===== src/rtl/branch_redirect_ctrl_pkg.sv =====
// Shared encodings for the branch redirect controller: branch types, FSM states, reset PC.
// Optional build macro used by the top: BRU_PERF_CNT_EN (performance counters).
package branch_redirect_ctrl_pkg;

  localparam logic [2:0] BR_NONE = 3'b000;
  localparam logic [2:0] BR_BEQ  = 3'b001;
  localparam logic [2:0] BR_BNE  = 3'b010;
  localparam logic [2:0] BR_BLT  = 3'b011;
  localparam logic [2:0] BR_BGE  = 3'b100;
  localparam logic [2:0] BR_BLTU = 3'b101;
  localparam logic [2:0] BR_BGEU = 3'b110;

  localparam logic [1:0] ST_IDLE     = 2'd0;
  localparam logic [1:0] ST_EVAL     = 2'd1;
  localparam logic [1:0] ST_REDIRECT = 2'd2;
  localparam logic [1:0] ST_DONE     = 2'd3;

  localparam logic [31:0] RESET_PC_DEFAULT = 32'h8000_0000;

endpackage


===== src/rtl/branch_redirect_ctrl_if.sv =====
// Issue, redirect and writeback handshakes of the branch redirect controller.
interface branch_redirect_ctrl_if #(
  parameter int XLEN = 32
);
  logic            in_valid;
  logic            in_ready;
  logic [XLEN-1:0] pc;
  logic [XLEN-1:0] imm;
  logic [XLEN-1:0] rs1;
  logic [XLEN-1:0] rs2;
  logic [2:0]      branch_type;
  logic            is_jal;
  logic            is_jalr;
  logic            pred_taken;
  logic            redirect_valid;
  logic            redirect_ready;
  logic [XLEN-1:0] redirect_pc;
  logic            flush;
  logic            out_valid;
  logic            out_ready;
  logic [XLEN-1:0] link_data;
  logic            misalign;
  logic [31:0]     perf_branches;
  logic [31:0]     perf_taken;
  logic [31:0]     perf_mispred;

  modport slave (
    input  in_valid, pc, imm, rs1, rs2, branch_type, is_jal, is_jalr, pred_taken,
           redirect_ready, out_ready,
    output in_ready, redirect_valid, redirect_pc, flush, out_valid, link_data, misalign,
           perf_branches, perf_taken, perf_mispred
  );

  modport master (
    output in_valid, pc, imm, rs1, rs2, branch_type, is_jal, is_jalr, pred_taken,
           redirect_ready, out_ready,
    input  in_ready, redirect_valid, redirect_pc, flush, out_valid, link_data, misalign,
           perf_branches, perf_taken, perf_mispred
  );
endinterface


===== src/rtl/branch_redirect_ctrl_branch_cmp.sv =====
// Combinational branch condition evaluator: operands and branch type to taken.
module branch_cmp
  import branch_redirect_ctrl_pkg::*;
#(
  parameter int XLEN = 32
) (
  input  logic [XLEN-1:0] rs1,
  input  logic [XLEN-1:0] rs2,
  input  logic [2:0]      branch_type,
  output logic            taken
);

  always_comb begin
    // NOTE: default assignment first so no path through the case leaves taken unassigned (no latch).
    taken = 1'b0;
    case (branch_type)
      BR_BEQ:  taken = (rs1 == rs2);
      BR_BNE:  taken = (rs1 != rs2);
      BR_BLT:  taken = ($signed(rs1) <  $signed(rs2));
      BR_BGE:  taken = ($signed(rs1) >= $signed(rs2));
      BR_BLTU: taken = (rs1 <  rs2);
      BR_BGEU: taken = (rs1 >= rs2);
      default: taken = 1'b0;
    endcase
  end

endmodule


===== src/rtl/branch_redirect_ctrl.sv =====
// Branch/jump resolution FSM: evaluates one instruction, redirects IFU on mispredict, returns link to WBU.
// Build macro BRU_PERF_CNT_EN adds branch/taken/mispredict counters; otherwise perf ports read 0.
module branch_redirect_ctrl
  import branch_redirect_ctrl_pkg::*;
#(
  parameter int              XLEN     = 32,
  parameter logic [XLEN-1:0] RESET_PC = RESET_PC_DEFAULT
) (
  input logic                    clock,
  input logic                    reset,
  branch_redirect_ctrl_if.slave  bus
);

  typedef struct packed {
    logic [XLEN-1:0] pc;
    logic [XLEN-1:0] imm;
    logic [XLEN-1:0] rs1;
    logic [XLEN-1:0] rs2;
    logic [2:0]      bt;
    logic            jal;
    logic            jalr;
    logic            pred;
  } instr_t;

  logic [1:0]      state_q, state_d;
  instr_t          instr_q, instr_d;
  logic [XLEN-1:0] redirect_pc_q, redirect_pc_d;
  logic [XLEN-1:0] link_q, link_d;
  logic            misalign_q, misalign_d;
  logic            flush_q, flush_d;

  logic            cmp_taken;
  logic            taken;
  logic            mispred;
  logic [XLEN-1:0] target;
  logic [XLEN-1:0] seq_pc;
  logic [XLEN-1:0] next_pc;

  branch_cmp #(.XLEN(XLEN)) u_cmp (
    .rs1         (instr_q.rs1),
    .rs2         (instr_q.rs2),
    .branch_type (instr_q.bt),
    .taken       (cmp_taken)
  );

  // Resolution datapath, meaningful only while in EVAL.
  always_comb begin
    taken   = instr_q.jal | instr_q.jalr | cmp_taken;
    target  = instr_q.jalr ? ((instr_q.rs1 + instr_q.imm) & {{(XLEN-1){1'b1}}, 1'b0})
                           : (instr_q.pc + instr_q.imm);
    seq_pc  = instr_q.pc + XLEN'(4);
    next_pc = taken ? target : seq_pc;
    mispred = (taken != instr_q.pred) | instr_q.jalr;
  end

  always_comb begin
    state_d       = state_q;
    instr_d       = instr_q;
    redirect_pc_d = redirect_pc_q;
    link_d        = link_q;
    misalign_d    = misalign_q;
    flush_d       = 1'b0;
    case (state_q)
      ST_IDLE: begin
        if (bus.in_valid) begin
          instr_d = '{pc: bus.pc, imm: bus.imm, rs1: bus.rs1, rs2: bus.rs2,
                      bt: bus.branch_type, jal: bus.is_jal, jalr: bus.is_jalr,
                      pred: bus.pred_taken};
          state_d = ST_EVAL;
        end
      end
      ST_EVAL: begin
        link_d     = seq_pc;
        misalign_d = taken & next_pc[1];
        if (mispred) begin
          state_d       = ST_REDIRECT;
          redirect_pc_d = next_pc;
          flush_d       = 1'b1;
        end else begin
          state_d = ST_DONE;
        end
      end
      ST_REDIRECT: begin
        if (bus.redirect_ready) begin
          state_d       = ST_DONE;
          redirect_pc_d = RESET_PC;
        end
      end
      ST_DONE: begin
        if (bus.out_ready) state_d = ST_IDLE;
      end
      default: state_d = ST_IDLE;
    endcase
  end

  // NOTE: sequential state uses non-blocking assignments so every flop samples pre-edge values.
  always_ff @(posedge clock) begin
    if (reset) begin
      state_q       <= ST_IDLE;
      redirect_pc_q <= RESET_PC;
      link_q        <= '0;
      misalign_q    <= 1'b0;
      flush_q       <= 1'b0;
    end else begin
      state_q       <= state_d;
      redirect_pc_q <= redirect_pc_d;
      link_q        <= link_d;
      misalign_q    <= misalign_d;
      flush_q       <= flush_d;
    end
  end

  // NOTE: the captured instruction is left unreset; it is only read after a fresh capture in IDLE.
  always_ff @(posedge clock) begin
    instr_q <= instr_d;
  end

  assign bus.in_ready       = (state_q == ST_IDLE);
  assign bus.redirect_valid = (state_q == ST_REDIRECT);
  assign bus.out_valid      = (state_q == ST_DONE);
  assign bus.redirect_pc    = redirect_pc_q;
  assign bus.flush          = flush_q;
  assign bus.link_data      = link_q;
  assign bus.misalign       = misalign_q & (state_q == ST_DONE);

`ifdef BRU_PERF_CNT_EN
  logic [31:0] perf_br_q, perf_br_d;
  logic [31:0] perf_tk_q, perf_tk_d;
  logic [31:0] perf_mp_q, perf_mp_d;

  always_comb begin
    perf_br_d = perf_br_q;
    perf_tk_d = perf_tk_q;
    perf_mp_d = perf_mp_q;
    if (state_q == ST_EVAL) begin
      perf_br_d = perf_br_q + 32'd1;
      if (taken)   perf_tk_d = perf_tk_q + 32'd1;
      if (mispred) perf_mp_d = perf_mp_q + 32'd1;
    end
  end

  always_ff @(posedge clock) begin
    if (reset) begin
      perf_br_q <= '0;
      perf_tk_q <= '0;
      perf_mp_q <= '0;
    end else begin
      perf_br_q <= perf_br_d;
      perf_tk_q <= perf_tk_d;
      perf_mp_q <= perf_mp_d;
    end
  end

  assign bus.perf_branches = perf_br_q;
  assign bus.perf_taken    = perf_tk_q;
  assign bus.perf_mispred  = perf_mp_q;
`else
  assign bus.perf_branches = '0;
  assign bus.perf_taken    = '0;
  assign bus.perf_mispred  = '0;
`endif

endmodule

===== src/flat_wrapper.sv =====
// flat-port wrapper written by rule: the top's interface ports become plain ports
module branch_redirect_ctrl_flat import branch_redirect_ctrl_pkg::*;
#(
  parameter int              XLEN     = 32,
  parameter logic [XLEN-1:0] RESET_PC = RESET_PC_DEFAULT
)
  (clock, reset, bus_in_valid, bus_pc, bus_imm, bus_rs1, bus_rs2, bus_branch_type, bus_is_jal, bus_is_jalr, bus_pred_taken, bus_redirect_ready, bus_out_ready, bus_in_ready, bus_redirect_valid, bus_redirect_pc, bus_flush, bus_out_valid, bus_link_data, bus_misalign, bus_perf_branches, bus_perf_taken, bus_perf_mispred);
  branch_redirect_ctrl_if #(.XLEN(XLEN)) bus_i ();
  input logic clock;
  input logic reset;
  input wire logic [$bits(bus_i.in_valid)-1:0] bus_in_valid;
  input wire logic [$bits(bus_i.pc)-1:0] bus_pc;
  input wire logic [$bits(bus_i.imm)-1:0] bus_imm;
  input wire logic [$bits(bus_i.rs1)-1:0] bus_rs1;
  input wire logic [$bits(bus_i.rs2)-1:0] bus_rs2;
  input wire logic [$bits(bus_i.branch_type)-1:0] bus_branch_type;
  input wire logic [$bits(bus_i.is_jal)-1:0] bus_is_jal;
  input wire logic [$bits(bus_i.is_jalr)-1:0] bus_is_jalr;
  input wire logic [$bits(bus_i.pred_taken)-1:0] bus_pred_taken;
  input wire logic [$bits(bus_i.redirect_ready)-1:0] bus_redirect_ready;
  input wire logic [$bits(bus_i.out_ready)-1:0] bus_out_ready;
  output wire logic [$bits(bus_i.in_ready)-1:0] bus_in_ready;
  output wire logic [$bits(bus_i.redirect_valid)-1:0] bus_redirect_valid;
  output wire logic [$bits(bus_i.redirect_pc)-1:0] bus_redirect_pc;
  output wire logic [$bits(bus_i.flush)-1:0] bus_flush;
  output wire logic [$bits(bus_i.out_valid)-1:0] bus_out_valid;
  output wire logic [$bits(bus_i.link_data)-1:0] bus_link_data;
  output wire logic [$bits(bus_i.misalign)-1:0] bus_misalign;
  output wire logic [$bits(bus_i.perf_branches)-1:0] bus_perf_branches;
  output wire logic [$bits(bus_i.perf_taken)-1:0] bus_perf_taken;
  output wire logic [$bits(bus_i.perf_mispred)-1:0] bus_perf_mispred;
  assign bus_i.in_valid = bus_in_valid;
  assign bus_i.pc = bus_pc;
  assign bus_i.imm = bus_imm;
  assign bus_i.rs1 = bus_rs1;
  assign bus_i.rs2 = bus_rs2;
  assign bus_i.branch_type = bus_branch_type;
  assign bus_i.is_jal = bus_is_jal;
  assign bus_i.is_jalr = bus_is_jalr;
  assign bus_i.pred_taken = bus_pred_taken;
  assign bus_i.redirect_ready = bus_redirect_ready;
  assign bus_i.out_ready = bus_out_ready;
  assign bus_in_ready = bus_i.in_ready;
  assign bus_redirect_valid = bus_i.redirect_valid;
  assign bus_redirect_pc = bus_i.redirect_pc;
  assign bus_flush = bus_i.flush;
  assign bus_out_valid = bus_i.out_valid;
  assign bus_link_data = bus_i.link_data;
  assign bus_misalign = bus_i.misalign;
  assign bus_perf_branches = bus_i.perf_branches;
  assign bus_perf_taken = bus_i.perf_taken;
  assign bus_perf_mispred = bus_i.perf_mispred;
  branch_redirect_ctrl #(.XLEN(XLEN), .RESET_PC(RESET_PC)) u_core (.clock(clock), .reset(reset), .bus(bus_i));
endmodule

===== config.mk =====
export PLATFORM = asap7
export DESIGN_NAME = branch_redirect_ctrl_flat
export DESIGN_NICKNAME = d
export VERILOG_FILES = /design/src/rtl/branch_redirect_ctrl_pkg.sv /design/src/rtl/branch_redirect_ctrl_if.sv /design/src/rtl/branch_redirect_ctrl_branch_cmp.sv /design/src/rtl/branch_redirect_ctrl.sv /design/src/flat_wrapper.sv
export SDC_FILE = /design/constraint.sdc
export NUM_CORES = 1
export LEC_CHECK = 0
export BUFFER_PORTS_ARGS = -buffer_cell BUFx2_ASAP7_75t_R
export CAP_MARGIN = 20
export CORE_MARGIN = 1.2
export CORE_UTILIZATION = 52
export CORNER = BC
export DETAILED_ROUTE_END_ITERATION = 10
export GPL_ROUTABILITY_DRIVEN = 0
export HOLD_SLACK_MARGIN = 6.0
export PLACE_DENSITY = 0.88
export SKIP_CTS_REPAIR_TIMING = 1
export SLEW_MARGIN = 20
export SYNTH_ARGS = -nofsm -noshare
export SYNTH_HDL_FRONTEND = slang
export SYNTH_SLANG_ARGS = --single-unit

===== constraint.sdc =====
# times in ps, capacitances in fF
create_clock -name clock -period 390 [get_ports clock]
set_input_delay 78 -clock clock [delete_from_list [all_inputs] [get_ports clock]]
set_output_delay 78 -clock clock [all_outputs]
set_load 5 [all_outputs]

===== asap7_excerpts/config.mk =====
# From asap7/config.mk (excerpt)
# The design's config.mk overrides what is set with ?=.
export DONT_USE_CELLS          = *x1p*_ASAP7* *xp*_ASAP7*
export DONT_USE_CELLS          += SDF* ICG*
export IO_PLACER_H             ?= M4
export IO_PLACER_V             ?= M5
export PLACE_DENSITY ?= 0.60
export MIN_ROUTING_LAYER       ?= M2
export MIN_CLK_ROUTING_LAYER   ?= M4
export MAX_ROUTING_LAYER       ?= M7

===== asap7_excerpts/tech.lef =====
# From asap7/lef/asap7_tech_1x_201209.lef (excerpt)
LAYER M2
  TYPE ROUTING ;
  DIRECTION HORIZONTAL ;
  WIDTH 0.018 ;
  PITCH 0.045 0.036 ;
END M2
LAYER M3
  TYPE ROUTING ;
  DIRECTION VERTICAL ;
  PITCH 0.036 ;
  WIDTH 0.018 ;
END M3
LAYER M4
  TYPE ROUTING ;
  DIRECTION HORIZONTAL ;
  PITCH 0.048 ;
  WIDTH 0.024 ;
END M4
LAYER M5
  TYPE ROUTING ;
  DIRECTION VERTICAL ;
  PITCH 0.048 ;
  WIDTH 0.024 ;
END M5
LAYER M6
  TYPE ROUTING ;
  DIRECTION HORIZONTAL ;
  PITCH 0.064 ;
  WIDTH 0.032 ;
END M6
LAYER M7
  TYPE ROUTING ;
  DIRECTION VERTICAL ;
  PITCH 0.064 ;
  WIDTH 0.032 ;
  TYPE ROUTING ;
  DIRECTION VERTICAL ;
END M7
# From asap7/lef/asap7sc7p5t_28_R_1x_220121a.lef (excerpt)
SITE asap7sc7p5t
  CLASS CORE ;
  SIZE 0.054 BY 0.270 ;
END asap7sc7p5t

===== asap7_excerpts/setRC.tcl =====
# From asap7/setRC.tcl (excerpt)
# kohm/um and fF/um, for estimates until the routed wires are extracted.
set_layer_rc -layer M2 -resistance 4.62311E-02 -capacitance 1.84542E-01
set_layer_rc -layer M3 -resistance 3.63251E-02 -capacitance 1.53955E-01
set_layer_rc -layer M4 -resistance 2.03083E-02 -capacitance 1.89434E-01
set_layer_rc -layer M5 -resistance 1.93005E-02 -capacitance 1.71593E-01
set_layer_rc -layer M6 -resistance 1.18619E-02 -capacitance 1.76146E-01
set_layer_rc -layer M7 -resistance 1.25311E-02 -capacitance 1.47030E-01
set_wire_rc -signal -resistance 3.23151E-02 -capacitance 1.73323E-01
set_wire_rc -clock -resistance 5.13971E-02 -capacitance 1.44549E-01

===== asap7_excerpts/cells.lib =====
/* Parts of the Liberty data used for synthesis and timing (excerpt, values as in the source). It
   holds, for a selection of cell families, the type with the most total area after synthesis (run
   1). It also covers part of the worst setup path after layout (run 1). Some of that path's arcs
   have their delay table, with only the index points near the path's slews and loads. Of an arc's
   conditions, only those that set its delay on the path are kept. Units and nominal conditions, the
   same in each file, are given once. Other cells, attributes and tables are omitted. */
/* asap7/lib/NLDM/asap7sc7p5t_AO_RVT_FF_nldm_211120.lib.gz */
library (asap7sc7p5t_AO_RVT_FF_nldm_211120) {
  delay_model : table_lookup;
  capacitive_load_unit (1,ff);
  leakage_power_unit : "1pW";
  time_unit : "1ps";
  voltage_unit : "1V";
  input_threshold_pct_fall : 50;
  input_threshold_pct_rise : 50;
  nom_temperature : 0;
  nom_voltage : 0.77;
  output_threshold_pct_fall : 50;
  output_threshold_pct_rise : 50;
  slew_lower_threshold_pct_fall : 10;
  slew_lower_threshold_pct_rise : 10;
  slew_upper_threshold_pct_fall : 90;
  slew_upper_threshold_pct_rise : 90;
  operating_conditions (PVT_0P77V_0C) {
    process : 1;
    temperature : 0;
    voltage : 0.77;
  }
  lu_table_template (delay_template_7x7_x1) {
    variable_1 : input_net_transition;
    variable_2 : total_output_net_capacitance;
  }
  cell (AO21x1_ASAP7_75t_R) {
    area : 0.08748;
    leakage_power () {
      value : 82.0151;
    }
    pin (Y) {
      direction : output;
      function : "(A1 * A2) + (B)";
    }
    pin (A1) {
      direction : input;
      capacitance : 0.620008;
    }
    pin (A2) {
      direction : input;
      capacitance : 0.634173;
    }
    pin (B) {
      direction : input;
      capacitance : 0.634463;
    }
  }
  cell (AO31x2_ASAP7_75t_R) {
    area : 0.23328;
    pin (Y) {
      direction : output;
      function : "(A1 * A2 * A3) + (B)";
      timing () {
        related_pin : "A2";
        timing_sense : positive_unate;
        timing_type : combinational;
        cell_fall (delay_template_7x7_x1) {
          index_1 ("5, 10, 20");
          index_2 ("1.44, 2.88");
          values ( \
            "14.0489, 16.2491", \
            "15.2248, 17.4242", \
            "17.2747, 19.4893" \
          );
        }
      }
    }
    pin (A1) {
      direction : input;
      capacitance : 1.23661;
    }
    pin (A2) {
      direction : input;
      capacitance : 1.15767;
    }
    pin (A3) {
      direction : input;
      capacitance : 1.1476;
    }
    pin (B) {
      direction : input;
      capacitance : 0.995971;
    }
  }
}
/* asap7/lib/NLDM/asap7sc7p5t_INVBUF_RVT_FF_nldm_220122.lib.gz */
library (asap7sc7p5t_INVBUF_RVT_FF_nldm_211120) {
  lu_table_template (delay_template_7x7_x1) {
    variable_1 : input_net_transition;
    variable_2 : total_output_net_capacitance;
  }
  cell (BUFx2_ASAP7_75t_R) {
    area : 0.0729;
    leakage_power () {
      value : 86.9786;
    }
    pin (Y) {
      direction : output;
      function : "A";
    }
    pin (A) {
      direction : input;
      capacitance : 0.577042;
    }
  }
  cell (INVx1_ASAP7_75t_R) {
    area : 0.04374;
    pin (Y) {
      direction : output;
      function : "!A";
      timing () {
        related_pin : "A";
        timing_sense : negative_unate;
        timing_type : combinational;
        cell_rise (delay_template_7x7_x1) {
          index_1 ("10, 20, 40");
          index_2 ("1.44, 2.88, 5.76");
          values ( \
            "8.77241, 12.5882, 20.1878", \
            "11.5546, 16.0743, 23.6779", \
            "15.3862, 21.4407, 30.6086" \
          );
        }
      }
    }
    pin (A) {
      direction : input;
      capacitance : 0.683716;
    }
  }
}
/* asap7/lib/NLDM/asap7sc7p5t_OA_RVT_FF_nldm_211120.lib.gz */
library (asap7sc7p5t_OA_RVT_FF_nldm_211120) {
  lu_table_template (delay_template_7x7_x1) {
    variable_1 : input_net_transition;
    variable_2 : total_output_net_capacitance;
  }
  cell (OA21x2_ASAP7_75t_R) {
    area : 0.10206;
    pin (Y) {
      direction : output;
      function : "(A1 * B) + (A2 * B)";
      timing () {
        related_pin : "A2";
        timing_sense : positive_unate;
        timing_type : combinational;
        cell_fall (delay_template_7x7_x1) {
          index_1 ("5, 10");
          index_2 ("2.88, 5.76");
          values ( \
            "19.3758, 23.4994", \
            "20.7219, 24.8418" \
          );
        }
      }
    }
    pin (A1) {
      direction : input;
      capacitance : 0.618357;
    }
    pin (A2) {
      direction : input;
      capacitance : 0.64849;
    }
    pin (B) {
      direction : input;
      capacitance : 0.636321;
    }
  }
}
/* asap7/lib/NLDM/asap7sc7p5t_SIMPLE_RVT_FF_nldm_211120.lib.gz */
library (asap7sc7p5t_SIMPLE_RVT_FF_nldm_250407) {
  lu_table_template (delay_template_7x7) {
    variable_1 : input_net_transition;
    variable_2 : total_output_net_capacitance;
  }
  cell (FAx1_ASAP7_75t_R) {
    area : 0.20412;
    pin (CON) {
      direction : output;
      function : "(!A * !B) + (!A * !CI) + (!B * !CI)";
      timing () {
        related_pin : "B";
        timing_sense : negative_unate;
        timing_type : combinational;
        when : "(A * !CI)";
        cell_fall (delay_template_7x7) {
          index_1 ("20, 40");
          index_2 ("0.72, 1.44, 2.88");
          values ( \
            "16.4631, 19.5495, 25.5166", \
            "20.6092, 24.6017, 31.4497" \
          );
        }
      }
    }
    pin (SN) {
      direction : output;
      function : "(A * B * !CI) + (A * !B * CI) + (!A * B * CI) + (!A * !B * !CI)";
    }
    pin (A) {
      direction : input;
      capacitance : 2.04328;
    }
    pin (B) {
      direction : input;
      capacitance : 2.24198;
    }
    pin (CI) {
      direction : input;
      capacitance : 1.65129;
    }
  }
  cell (OR5x1_ASAP7_75t_R) {
    area : 0.11664;
    pin (Y) {
      direction : output;
      function : "(A) + (B) + (C) + (D) + (E)";
      timing () {
        related_pin : "A";
        timing_sense : positive_unate;
        timing_type : combinational;
        cell_fall (delay_template_7x7) {
          index_1 ("5, 10, 20");
          index_2 ("1.44, 2.88, 5.76");
          values ( \
            "27.9999, 33.1568, 41.6579", \
            "29.002, 34.1527, 42.6577", \
            "31.511, 36.6507, 45.1517" \
          );
        }
      }
    }
    pin (A) {
      direction : input;
      capacitance : 0.56734;
    }
    pin (B) {
      direction : input;
      capacitance : 0.522478;
    }
    pin (C) {
      direction : input;
      capacitance : 0.520474;
    }
    pin (D) {
      direction : input;
      capacitance : 0.52088;
    }
    pin (E) {
      direction : input;
      capacitance : 0.561649;
    }
  }
  cell (XNOR2x2_ASAP7_75t_R) {
    area : 0.16038;
    pin (Y) {
      direction : output;
      function : "(A * B) + (!A * !B)";
      timing () {
        related_pin : "B";
        timing_sense : positive_unate;
        timing_type : combinational;
        when : "A";
        cell_fall (delay_template_7x7) {
          index_1 ("10, 20");
          index_2 ("1.44, 2.88");
          values ( \
            "19.6256, 22.1997", \
            "21.7624, 24.3224" \
          );
        }
      }
      timing () {
        related_pin : "B";
        timing_sense : negative_unate;
        timing_type : combinational;
        when : "!A";
        cell_fall (delay_template_7x7) {
          index_1 ("10, 20");
          index_2 ("1.44, 2.88");
          values ( \
            "25.7601, 28.3497", \
            "27.6704, 30.2613" \
          );
        }
      }
    }
    pin (A) {
      direction : input;
      capacitance : 1.08224;
    }
    pin (B) {
      direction : input;
      capacitance : 1.01434;
    }
  }
}
/* asap7/lib/NLDM/asap7sc7p5t_SEQ_RVT_FF_nldm_220123.lib */
library (asap7sc7p5t_SEQ_RVT_FF_nldm_220123) {
  lu_table_template (delay_template_7x7) {
    variable_1 : input_net_transition;
    variable_2 : total_output_net_capacitance;
  }
  cell (DFFHQNx1_ASAP7_75t_R) {
    area : 0.2916;
    leakage_power () {
      value : 150.698;
    }
    pin (QN) {
      direction : output;
      function : "IQN";
      timing () {
        related_pin : "CLK";
        timing_sense : non_unate;
        timing_type : rising_edge;
        cell_fall (delay_template_7x7) {
          index_1 ("10, 20");
          index_2 ("0.72, 1.44");
          values ( \
            "33.746, 37.3171", \
            "36.461, 40.0331" \
          );
        }
      }
    }
    pin (CLK) {
      direction : input;
      capacitance : 0.52201;
    }
    pin (D) {
      direction : input;
      capacitance : 0.62135;
    }
    ff (IQN,IQNN) {
      clocked_on : "CLK";
      next_state : "!D";
    }
  }
}

Word level (Yosys, flattened, before mapping)
Cells that the tools add are included.
Widths: inputs -> output; s select.

storage, ports and cells
  register bits = 202
  bits in latches = 0
  bits in writable memories = 0
  memory bits (read-only) = 0
  input bits = 139
  output and inout port bits = 165
  logic and storage cells = 60
  memories = 0

cells by class
  $add $sub $neg = 3
  multiply operators = 0
  divide/modulo/power cells = 0
  $lt $le $gt $ge = 4
  equality and inequality tests = 16
  shift operators = 0
  mux-type cells = 12
  bitwise gates (word level) = 6
  reductions and logical operators = 6

operators by type and width
  operator               count
  $mux 32                4
  $add 32x32->32         2
  $ge 32x32->1           2
  $lt 32x32->1           2
  $pmux 32 s2            1
  $add 32x3->32 const B  1
  $eq 32x32->1           1
  $ne 32x32->1           1
  $eq 3x3->1 const B     3
  $pmux 2 s4             1
  $eq 3x2->1 const B     2
  $mux 2                 3
  $ne 2x2->1 const B     3
  $pmux 1 s6             1
  $reduce_and 3->1       2
  $eq 2x2->1 const B     2
  $eq 3x1->1 const B     1
  $or 1x1->1             3
  $and 1x1->1            2
  $eq 2x1->1 const B     1
  $logic_not 2->1        1
  $mux 1                 2
  $ne 2x1->1 const B     1
  $reduce_and 2->1       1
  other kinds (4)        4

Logic depth before layout (Yosys ltp)
Gate-level depths: netlist (run 1).

  depth in word-level cells = 7
  depth in mapped cells = 15
  depth with buffers taken out = 15

Modules after synthesis
Synthesis (run 1) repeated with hierarchy kept, for this count alone.

second synthesis, totals
  cell total of the unflattened synthesis = 1,871
  area, all modules = 220.143 sq um

modules (own cells, without submodules)
  module                instances  cells an instance  area an instance (sq um)  seq. area each (sq um)
  branch_redirect_ctrl  1          1,665              198.769                   58.903
  branch_cmp            1          206                21.374                    0.000

Worst setup path after synthesis (run 1)
Ideal clock, no wire load.

  path kind = reg2reg
  from = register u_core.instr_q[107] (netlist name)
  to = register u_core.redirect_pc_q[30], in the netlist u_core.bus.redirect_pc[30]
  setup time = 15.3 ps
  arrival time = 388.4 ps
  data required time = 374.7 ps
  slack = -13.8 ps
  stages on the path, launching flop included = 14
  buffers on the path = 2
  period minus slack after synthesis = 403.8 ps
  cells stage by stage = DFFHQNx1 BUFx4f OR5x1 OR5x1 OR3x1 BUFx3 OR4x1 OR5x1 OR3x1 OR3x1 XOR2x2 OR2x2 OA211x2 AO221x1

between the ends
  longest elaborated chain between the ends = 5
  elaborated cells on any way between the ends = 6
  those cells by class = add/sub: 2; mux: 4

RTL lines
  element                 line                         source
  from (decl)             branch_redirect_ctrl.sv:26   instr_t instr_q, instr_d;
  from (signal assigned)  branch_redirect_ctrl.sv:115  instr_q <= instr_d;
  $add 32x32->32          branch_redirect_ctrl.sv:50   : (instr_q.pc + instr_q.imm);
  $mux 32                 branch_redirect_ctrl.sv:49   target = instr_q.jalr ? ((instr_q.rs1 + instr_q.imm) & {{(XLEN-1){1'b1}}, 1'b0})
  $mux 32 *               branch_redirect_ctrl.sv:52   next_pc = taken ? target : seq_pc;
  $mux 32 *               branch_redirect_ctrl.sv:75   if (mispred) begin
  $pmux 32 s2 *           branch_redirect_ctrl.sv:63   case (state_q)
  to (signal assigned)    branch_redirect_ctrl.sv:106  redirect_pc_q <= redirect_pc_d;
  to (decl)               branch_redirect_ctrl.sv:27   logic [XLEN-1:0] redirect_pc_q, redirect_pc_d;

Every way passes the cells marked *; elsewhere a longest branch is shown, timed or not. The select of a mux whose other input is x is not followed.
A chain may end at the register's enable or synchronous reset.

Final worst setup path (run 1)
  from = register u_core.instr_q[71] (netlist name)
  to = register u_core.redirect_pc_q[25], in the netlist u_core.bus.redirect_pc[25]

between the ends
  longest elaborated chain between the ends = 5
  elaborated cells on any way between the ends = 6
  those cells by class = add/sub: 2; mux: 4

RTL lines
  element                                   line
  $add 32x32->32, on equally long branches  branch_redirect_ctrl.sv:50, branch_redirect_ctrl.sv:49
  $mux 32 *                                 branch_redirect_ctrl.sv:49
  $mux 32 *                                 branch_redirect_ctrl.sv:52
  $mux 32 *                                 branch_redirect_ctrl.sv:75
  $pmux 32 s2 *                             branch_redirect_ctrl.sv:63

Marked as above.

The excerpt's cells in the synthesized netlist (run 1)
instances and area
  library cell                   count  total area (sq um)
  DFFHQNx1                       202    58.903
  AO21x1                         214    18.721
  BUFx2                          239    17.423
  XNOR2x2                        101    16.198
  OA21x2                         62     6.328
  INVx1                          130    5.686
  AO31x2                         3      0.700
  FAx1                           3      0.612
  OR5x1                          5      0.583
  types not in the excerpt (33)  871    95.820
  all cells                      1,830  220.974

Cell delays on the worst setup path of the routed design (run 1)
Extracted parasitics: loads include the wires, and delays are computed at the effective capacitance, not at the whole load.

start of the path
  path kind = reg2reg
  launch clock arrival = 72.3 ps

arc by arc
  library cell  arc        edge in and out  wire delay to the input (ps)  input transition (ps)  fanout  load capacitance (fF)  arc delay (ps)
  DFFHQNx1      CLK -> QN  rise -> fall     0.0                           12.6                   2       1.44                   38.0
  INVx1         A -> Y     fall -> rise     0.1                           17.3                   2       4.14                   18.2
  FAx1          CI -> CON  rise -> fall     0.5                           28.6                   3       2.40                   24.9
  INVx1         A -> Y     fall -> rise     0.1                           34.5                   1       2.69                   19.0
  FAx1          B -> CON   rise -> fall     0.4                           24.5                   2       2.09                   23.4
  MAJx2         B -> Y     fall -> fall     0.1                           32.3                   2       2.06                   29.2
  OA221x2       B1 -> Y    fall -> fall     0.3                           12.0                   4       2.94                   26.8
  OR5x1         A -> Y     fall -> fall     0.4                           14.7                   2       2.17                   32.7
  AO31x2        A2 -> Y    fall -> fall     0.2                           19.6                   2       1.97                   17.9
  OA21x2        A2 -> Y    fall -> fall     0.3                           8.6                    4       3.34                   20.8
  BUFx3         A -> Y     fall -> fall     0.5                           13.3                   1       1.20                   14.5
  OAI21x1       A2 -> Y    fall -> rise     0.1                           5.5                    2       1.80                   10.5
  XNOR2x2       B -> Y     rise -> fall     0.2                           17.5                   1       0.72                   25.9
  OA211x2       A2 -> Y    fall -> fall     0.1                           7.1                    1       1.20                   22.3
  XNOR2x2       B -> Y     fall -> fall     0.2                           10.5                   1       1.54                   19.8
  NAND2x1       B -> Y     fall -> rise     0.2                           9.9                    1       0.63                   7.5
  AO32x1        A3 -> Y    rise -> rise     0.0                           11.2                   1       0.80                   18.2

end of the path
  arrival time = 445.7 ps
  data required time = 453.6 ps
  slack = 8.0 ps

==> results of run 1 <==
-- layer usage --
layer  vias up  track usage (%)  routed length, um
M1        6322                -                  -
M2        8839             27.0               1890
M7           -                0                  0
M6           2                0                  0
M3        1265             20.9               2280
M5           2             3.06                248
M4         196             3.71                711
-- worst paths after layout --
path / start / endpoint / slack [ps] / cells past startpoint
max: u_core.instr_q[71] / u_core.bus.redirect_pc[25] / 8 / 16
min: bus_pc[21] / u_core.instr_q[123] / 17 / 2
max reg2reg: u_core.instr_q[71] / u_core.bus.redirect_pc[25] / 8 / 16
min reg2reg: u_core.bus.redirect_pc[31] / u_core.bus.redirect_pc[31] / 36 / 1
-- worst reg2reg max path, stage delays in order, from the launching register on --
cell and delay, ps:
DFFHQNx1 38, INVx1 18, FAx1 25, INVx1 19, FAx1 24, MAJx2 29
OA221x2 27, OR5x1 33, AO31x2 18, OA21x2 21, BUFx3 15, OAI21x1 11
XNOR2x2 26, OA211x2 22, XNOR2x2 20, NAND2x1 8, AO32x1 18
-- sequential cells by signal, summed over array words and instances, names as in the netlist --
name,count
u_core.bus.redirect_pc,32
u_core.state_q,2
u_core.misalign_q,1
u_core.bus.flush,1
u_core.bus.link_data,32
u_core.instr_q,134
-- cell usage in the layout (no fill, tap or decap), drive strengths merged, types with 60 or more instances in the layout --
| cell | instances |
|---|---|
| INV | 134 |
| OA21 | 62 |
| XNOR2 | 101 |
| DFFHQN | 202 |
| OA211 | 69 |
| XOR2 | 65 |
| TIELO | 96 |
| OR2 | 79 |
| AO21 | 214 |
| AND2 | 60 |
| NAND2 | 95 |
| BUF | 315 |
| NOR2 | 164 |
-- where the power goes --
group	leakage (nW)	total [mW]	internal, mW	switching [mW]
combinational	120	3.32	1.78	1.54
sequential	31.9	1.45	1.14	0.307
clock	5.84	0.729	0.428	0.301
-- cell type report --
type,instances,share of cell area (%)
Clock buffer,40,2.69
Timing Repair Buffer,275,9.14
Clock inverter,4,0.139
Inverter,130,2.37
Tie cell,96,1.75
Tap cell,150,1.82
Multi-Input combinational cell,1253,57.6
Sequential cell,202,24.5
-- metrics by stage --
step           setup slack [ps]  utilization [%]  power [mW]
3_3_place_gp               10.1             56.1        4.70
5_1_grt                   -3.58             57.9        5.65
6_report                   7.98             57.9        5.50
3_5_place_dp               3.80             56.1        4.75
2_1_floorplan             -4.89                -        4.39
4_1_cts                   0.634             57.7        5.47
-- cell families (layout without fill, tap and decap cells) --
kind of cell / count (synthesis) / after routing
compound gates: 504 / 504
fa+ha+maj: 57 / 57
simple gates: 526 / 526
other cells: 1 / 96
buf+inv: 374 / 449
xor+xnor: 166 / 166
flops: 202 / 202
==> run metrics, run 1 <==
Fin. Hold Viols 0; Slew @ Worst Pin about 140 ps; width of the chip approximately 23 um; diode count 0; first-pass GRT wire length between 7000 and 8000 um; I/O pin cnt 304; critical path's largest stage delay between 30 and 40 ps; CP arrival around 450 ps; Layout fillers 2029; Via Count ~17000; Max VDD drop roughly 7.0 mV; post-DP HPWL between 4000 and 5000 um; First-pass DRT Iterations 6; Leak Pwr between 150 and 200 nW; Die Ht between 20 and 25 um; DR WL/cell between 2 and 2.5 um; Synth top area share 26.7%; synthesized cell area 221 um2; share of cells above drive strength 1 between 40% and 50%; filler-free cell count of the finished design 2150; total track usage 11.2%; adder-cell share of the synthesized area under 10%; worst skew pair latency roughly 72 ps; Post-Route WL 5140 um; CP max-delay cell DFFHQNx1; clock-pin slew on the worst setup and hold paths roughly 13 ps; htree depth 1; synth top area cells DFFHQNx1, AO21x1, BUFx2; RSZ-0062 raised after global routing true; CTS tree done; total gr overflow 0; Tmin final roughly 380 ps; Syn Inst Count around 1800; synth warn 1; crit start category flip-flop; f_max roughly 2600 MHz; # clock sinks 202; main combinational cell family by area after synthesis compound AO/OA/AOI/OAI gates; status finished, final reports clean; most common cell in the netlist BUFx2; CP top delay family compound AO/OA/AOI/OAI gates; # setup viols final 0; initial core utilization 53.2%; FFs w/ async S/R, synth 0%; Slew Limit Headroom 56.3%; kind of critical path reg2reg; Fin Setup TNS 0 ps; # rows 75; CP Data Required Time approximately 450 ps; DP Area about 230 um2; Hold WC Path Type in2reg; CTS root buffer BUFx4; NumNets Final about 2100; hold slack between 15 and 20 ps; 1st-iter DRT viols roughly 560; max-slew violation count 0; Final period util a little over nine tenths; critical-path cell list INVx1, FAx1, INVx1, FAx1, MAJx2, OA221x2, OR5x1, AO31x2, OA21x2, BUFx3, OAI21x1, XNOR2x2, OA211x2, XNOR2x2, NAND2x1, AO32x1; simple logic cell fraction of the synthesized area 21.5%; WP buf/inv 3; top cell types by occurrence after synthesis BUFx2, AO21x1, DFFHQNx1; placed cells between 2000 and 2500; register area 58.9 um2; TritonCTS buffer count 24; Cell Pwr Density between 20000 and 25000 mW/mm2; count of different cell masters after synthesis 42; largest net degree at the start of global routing 68; Crit. End Element flip-flop; most common flop cell mapped by yosys DFFHQNx1; Layout area overhead 8.83%; drt drc 0; Seq/Total Area, Yosys a little over a quarter; CORE AREA 416 um2; #FFs+latches synth a little over 200; Port Buffer Count slightly above 200; fin area ~240 um2; Vias/cell approximately 7.7; compound-gate portion of the synthesized area 25.6%; Mean Syn Cell Area between 0.1 and 0.15 um2; antenna viol nets, final 0; xor/xnor share of the synthesized area between 10% and 20%; CTS max path bufs 3; Clock Skews 4.72 ps; Synth area leader DFFHQNx1; DIE AREA around 530 um2; worst-path maximum fanout 4; max_cap viols 0; multi-input logic area around 140 um2; vias in the first global route 14754
(Power assumes the default switching activity.)
==> inputs of run 2 (changes only) <==
==> constraint.sdc (replaced) <==
# times in ps, capacitances in fF
create_clock -name clock -period 390 [get_ports clock]
set_input_delay 19.5 -clock clock [delete_from_list [all_inputs] [get_ports clock]]
set_output_delay 19.5 -clock clock [all_outputs]
set_load 5 [all_outputs]
==> run 2 against run 1 <==
Effect of this change: the run now ends with negative hold slack unresolved; largest power group unchanged; register-to-register slack better by 4 ps; clock skew is 2.5 ps higher; power is 3.1% higher; critical endpoint is now u_core.bus.redirect_pc[31]; core utilization is 7.3 points higher; wire length is 12% higher; via count is 13% higher; global-route usage hardly changed.
==> run metrics, run 2 (same netlist as run 1, synthesis figures left out) <==
status finished, violations left; failing checks negative hold slack; share of cells above drive strength 1 roughly 53%; Slew @ Worst Pin between 100 and 150 ps; worst-path maximum fanout 4; largest net degree at the start of global routing 70; Cell Pwr Density 20900 mW/mm2; critical path's largest stage delay between 40 and 50 ps; Vias/cell between 7 and 8; pre-CTS WS approximately 7.9 ps; TritonCTS buffer count 25; cells on worst reg2reg path 15; hold slack -7.54 ps; Die Ht ~23 um; fin area 271 um2; CTS max path bufs 3; Worst Setup SP u_core.instr_q[70]; DP Area 233 um2; CP Data Required Time 452 ps; First-pass DRT Iterations 4; Final period util 97.0%; most frequent cells in the layout BUFx2, AO21x1, DFFHQNx1; I/O pin cnt ~300; GR Util M3 about a fifth; Crit. End Element flip-flop; DR WL/cell between 2 and 2.5 um; Fin. Hold Viols about 130; critical-path cell list NOR2x1, FAx1, INVx1, FAx1, MAJx2, OA221x2, OR5x1, AO31x2, OA21x2, OA211x2, XNOR2x2, AO221x1, XNOR2x2, OA21x2, AOI22x1; CP max-delay cell DFFHQNx1; Slew Limit Headroom between 60 and 70%; Layout area overhead 22.6%; post-DP HPWL between 4000 and 5000 um; width of the chip between 20 and 25 um; diode count 0; max_cap viols 0; 1st-iter DRT viols approximately 440; initial core utilization 53.2%; Biggest register u_core.instr_q; final worst slack roughly 12 ps; reg-to-reg startpoint u_core.instr_q[70]; r2r setup slk approximately 12 ps; antenna viol nets, final 0; RSZ-0062 raised after global routing true; global routing usage on M2 approximately 27%; Via Count between 15000 and 20000; leading cell type in the layout, fill and taps excluded BUFx2; max-slew violation count 0; CORE AREA roughly 420 um2; Clock Skews approximately 7.2 ps; GRT M4 Usage about 3.5%; Hold WC Path Type in2reg; vias in the first global route ~15000; DIE AREA around 530 um2; first-pass GRT wire length between 7000 and 8000 um; Max VDD drop 6.87 mV; NumNets Final 2550; htree depth 1; Leak Pwr about 170 nW; CTS tree done; drt drc 0; Largest register FFs between 100 and 150; Tmin final about 380 ps; # setup viols final 0; clock-pin slew on the worst setup and hold paths around 15 ps; R2R Path End u_core.bus.redirect_pc[31]; kind of critical path reg2reg; crit path to u_core.bus.redirect_pc[31]; worst skew pair latency around 76 ps; total gr overflow 0; crit start category flip-flop; Layout Utilization 65.2%; total track usage between 10% and 20%; f_max around 2600 MHz; CTS root buffer BUFx4; # clock sinks about 200; Post-Route WL around 5700 um; # rows 75; global route hottest layer M2; Port Buffer Count ~210; CP arrival between 400 and 500 ps
[run 2: cell types whose count changed in the layout (fill, tap and decap cells not counted)]
cell,change
BUFx2,+430
BUFx3,-5
BUFx24,-2
BUFx4f,+1
CKINVDCx6p67,+1
INVx1,-1
INVx2,+1
INVx6,-1
[run 2: per-layer routing]
| layer | part of all wire (%) | wire length [um] |
|---|---|---|
| M2 | 35 | 2000 |
| M3 | 48 | 2760 |
| M4 | 13 | 760 |
| M5 | 3.9 | 225 |
| M6 | 0 | 0 |
| M7 | 0 | 0 |
[run 2: through the flow]
step           cells  hold WS, ps  setup TNS [ps]  power (mW)
5_1_grt         2574        -12.0           -1.49        5.83
6_report        2574        -7.54               0        5.67
4_1_cts         2144        -46.5               0        5.40
3_5_place_dp    2101         34.7               0        4.75
3_3_place_gp    2101         34.7               0        4.70
2_1_floorplan   1925         20.7           -4.89        4.39
[run 2: area by class of cell]
cell class	count	area [um2]
Fill cell	1986	145
Multi-Input combinational cell	1253	139
Sequential cell	202	58.9
Timing Repair Buffer	700	52.9
Clock buffer	39	5.72
Inverter	130	5.72
Tap cell	150	4.37
Tie cell	96	4.20
Clock inverter	4	0.569
[run 2: worst min-delay path by stage]
stage,cells after the start,start,end,slack [ps]
final,5,bus_rs2[2],u_core.instr_q[8],-8
after global placement,2,bus_out_ready,u_core.state_q[1],35
after CTS,2,bus_pc[20],u_core.instr_q[122],-46
after global routing,5,bus_rs2[20],u_core.instr_q[26],-12
after detailed placement,2,bus_out_ready,u_core.state_q[1],35
after floorplan,1,bus_out_ready,u_core.state_q[1],21
[run 2: power by group]
part	total (mW)	switching [mW]	internal, mW
sequential	1.45	0.308	1.14
clock	0.673	0.305	0.368
combinational	3.55	1.61	1.94
total	5.67	2.22	3.45
[run 2: worst max-delay path, delay by kind of cell (launching register included)]
kind | cells | cell delay, ps
simple gates | 2 | 51
flops | 1 | 40
buf+inv | 1 | 16
compound gates | 7 | 136
fa+ha+maj | 3 | 74
xor+xnor | 2 | 46
==> inputs of run 3 (changes only) <==
--- a/config.mk
+++ b/config.mk
@@ -7,6 +7,7 @@
 export LEC_CHECK = 0
 export BUFFER_PORTS_ARGS = -buffer_cell BUFx2_ASAP7_75t_R
 export CAP_MARGIN = 20
+export CORE_ASPECT_RATIO = 1.75
 export CORE_MARGIN = 1.2
 export CORE_UTILIZATION = 52
 export CORNER = BC
==> run 3 against run 2 <==
Effect of this change: the run now ends clean; clock skew shrank 0.065 ps; power decreased by 0.70%; sequential power about the same; die area up 0.73%; via count decreased by 2.8%; sequential share of layout area decreased by 0.10 points; worst setup slack worse by 2.4 ps; clock power decreased by 5.2%; critical path type unchanged; largest power group unchanged.
==> run metrics, run 3 (same netlist as run 1, synthesis figures left out) <==
initial core utilization a little over half; Tmin final 381 ps; worst skew pair latency about 64 ps; Hold WC Path Type in2reg; 1st-iter DRT viols 422; f_max ~2600 MHz; CP Data Required Time between 400 and 500 ps; final worst slack around 9 ps; status finished, final reports clean; First-pass DRT Iterations 4; total gr overflow 0; Via Count 18201; share of cells above drive strength 1 about 52%; antenna viol nets, final 0; CP arrival around 430 ps; Die Ht around 30 um; DP Area ~230 um2; total track usage a little over a tenth; width of the chip about 18 um; Layout area overhead 23.2%; Slew Limit Headroom about 64%; htree depth 1; Clock Skews 7.12 ps; CTS max path bufs 3; CORE AREA around 420 um2; largest net degree at the start of global routing 65; Port Buffer Count 207; max-slew violation count 0; DIE AREA approximately 530 um2; CTS tree done; first-pass GRT wire length about 7700 um; Final period util 97.6%; vias in the first global route between 15000 and 20000; Post-Route WL around 5400 um; # setup viols final 0; NumNets Final roughly 2600; fin area 272 um2; # rows 100; Biggest register u_core.instr_q; Cell Pwr Density 20700 mW/mm2; kind of critical path reg2reg; Leak Pwr ~180 nW; filler-free cell count of the finished design around 2600; post-DP HPWL roughly 4200 um; crit start category flip-flop; most frequent cells in the layout BUFx2, AO21x1, DFFHQNx1; placed cells ~2200; Slew @ Worst Pin ~120 ps; worst-path maximum fanout 7; # clock sinks ~200; TritonCTS buffer count 12; max_cap viols 0; Largest register FFs around 130; diode count 0; Vias/cell approximately 6.9; pre-CTS WS 6.63 ps; leading cell type in the layout, fill and taps excluded BUFx2; I/O pin cnt between 300 and 400; Fin. Hold Viols 0; drt drc 0; Max VDD drop between 7 and 8 mV; clock-pin slew on the worst setup and hold paths 18 ps; Crit. End Element flip-flop; DR WL/cell ~2.1 um; CTS root buffer BUFx8
run 3: power by group:
group / internal [mW] / leakage (nW) / switching, mW
Combinational: 1.95 / 139 / 1.61
Clock: 0.342 / 4.88 / 0.296
Sequential: 1.14 / 31.9 / 0.298
run 3: worst paths after layout:
check / from / slack [ps] / to / depth (start not counted)
hold reg to reg: u_core.bus.redirect_pc[24] / 37 / u_core.bus.redirect_pc[24] / 1
setup / recovery: u_core.instr_q[104] / 9 / u_core.bus.redirect_pc[28] / 11
hold / removal: bus_pc[13] / 5 / u_core.instr_q[115] / 5
setup reg to reg: u_core.instr_q[104] / 9 / u_core.bus.redirect_pc[28] / 11
run 3: routing by layer:
layer / part of all wire, % / track usage (%) / routed length [um] / up-vias
M1: - / - / - / 7173
M2: 33 / 22.4 / 1780 / 9696
M3: 53 / 24.2 / 2910 / 1185
M4: 11 / 2.94 / 587 / 147
M5: 3.0 / 3.26 / 162 / 0
M6: 0 / 0 / 0 / 0
M7: 0 / 0 / 0 / -
run 3: area by class of cell:
type | instances | area [um2]
fill | 2022 | 146
multi-input combinational | 1253 | 139
sequential | 202 | 58.9
timing repair buffer | 719 | 53.8
tap | 200 | 5.83
inverter | 130 | 5.70
clock buffer | 18 | 4.71
tie | 96 | 4.20
clock inverter | 2 | 0.525
run 3: worst max-delay path: stages, from the launching register on:
cell and delay (ps):
DFFHQNx1 39, OR5x1 38, OR5x1 39, OR3x1 39, OR4x1 35, OR5x1 35, OR3x1 31, XNOR2x2 26
OA211x2 29, AO21x1 18, OA33x2 26, NOR2x1 8
run 3: through the flow:
step	util [%]	power, mW	hold WS, ps	TNS (ps)
2_1_floorplan	-	4.39	20.7	-4.89
3_3_place_gp	56.1	4.70	34.2	0
3_5_place_dp	56.1	4.75	34.4	0
4_1_cts	57.3	5.37	-33.9	0
5_1_grt	65.1	5.78	3.31	-1.68
6_report	65.1	5.63	4.62	0
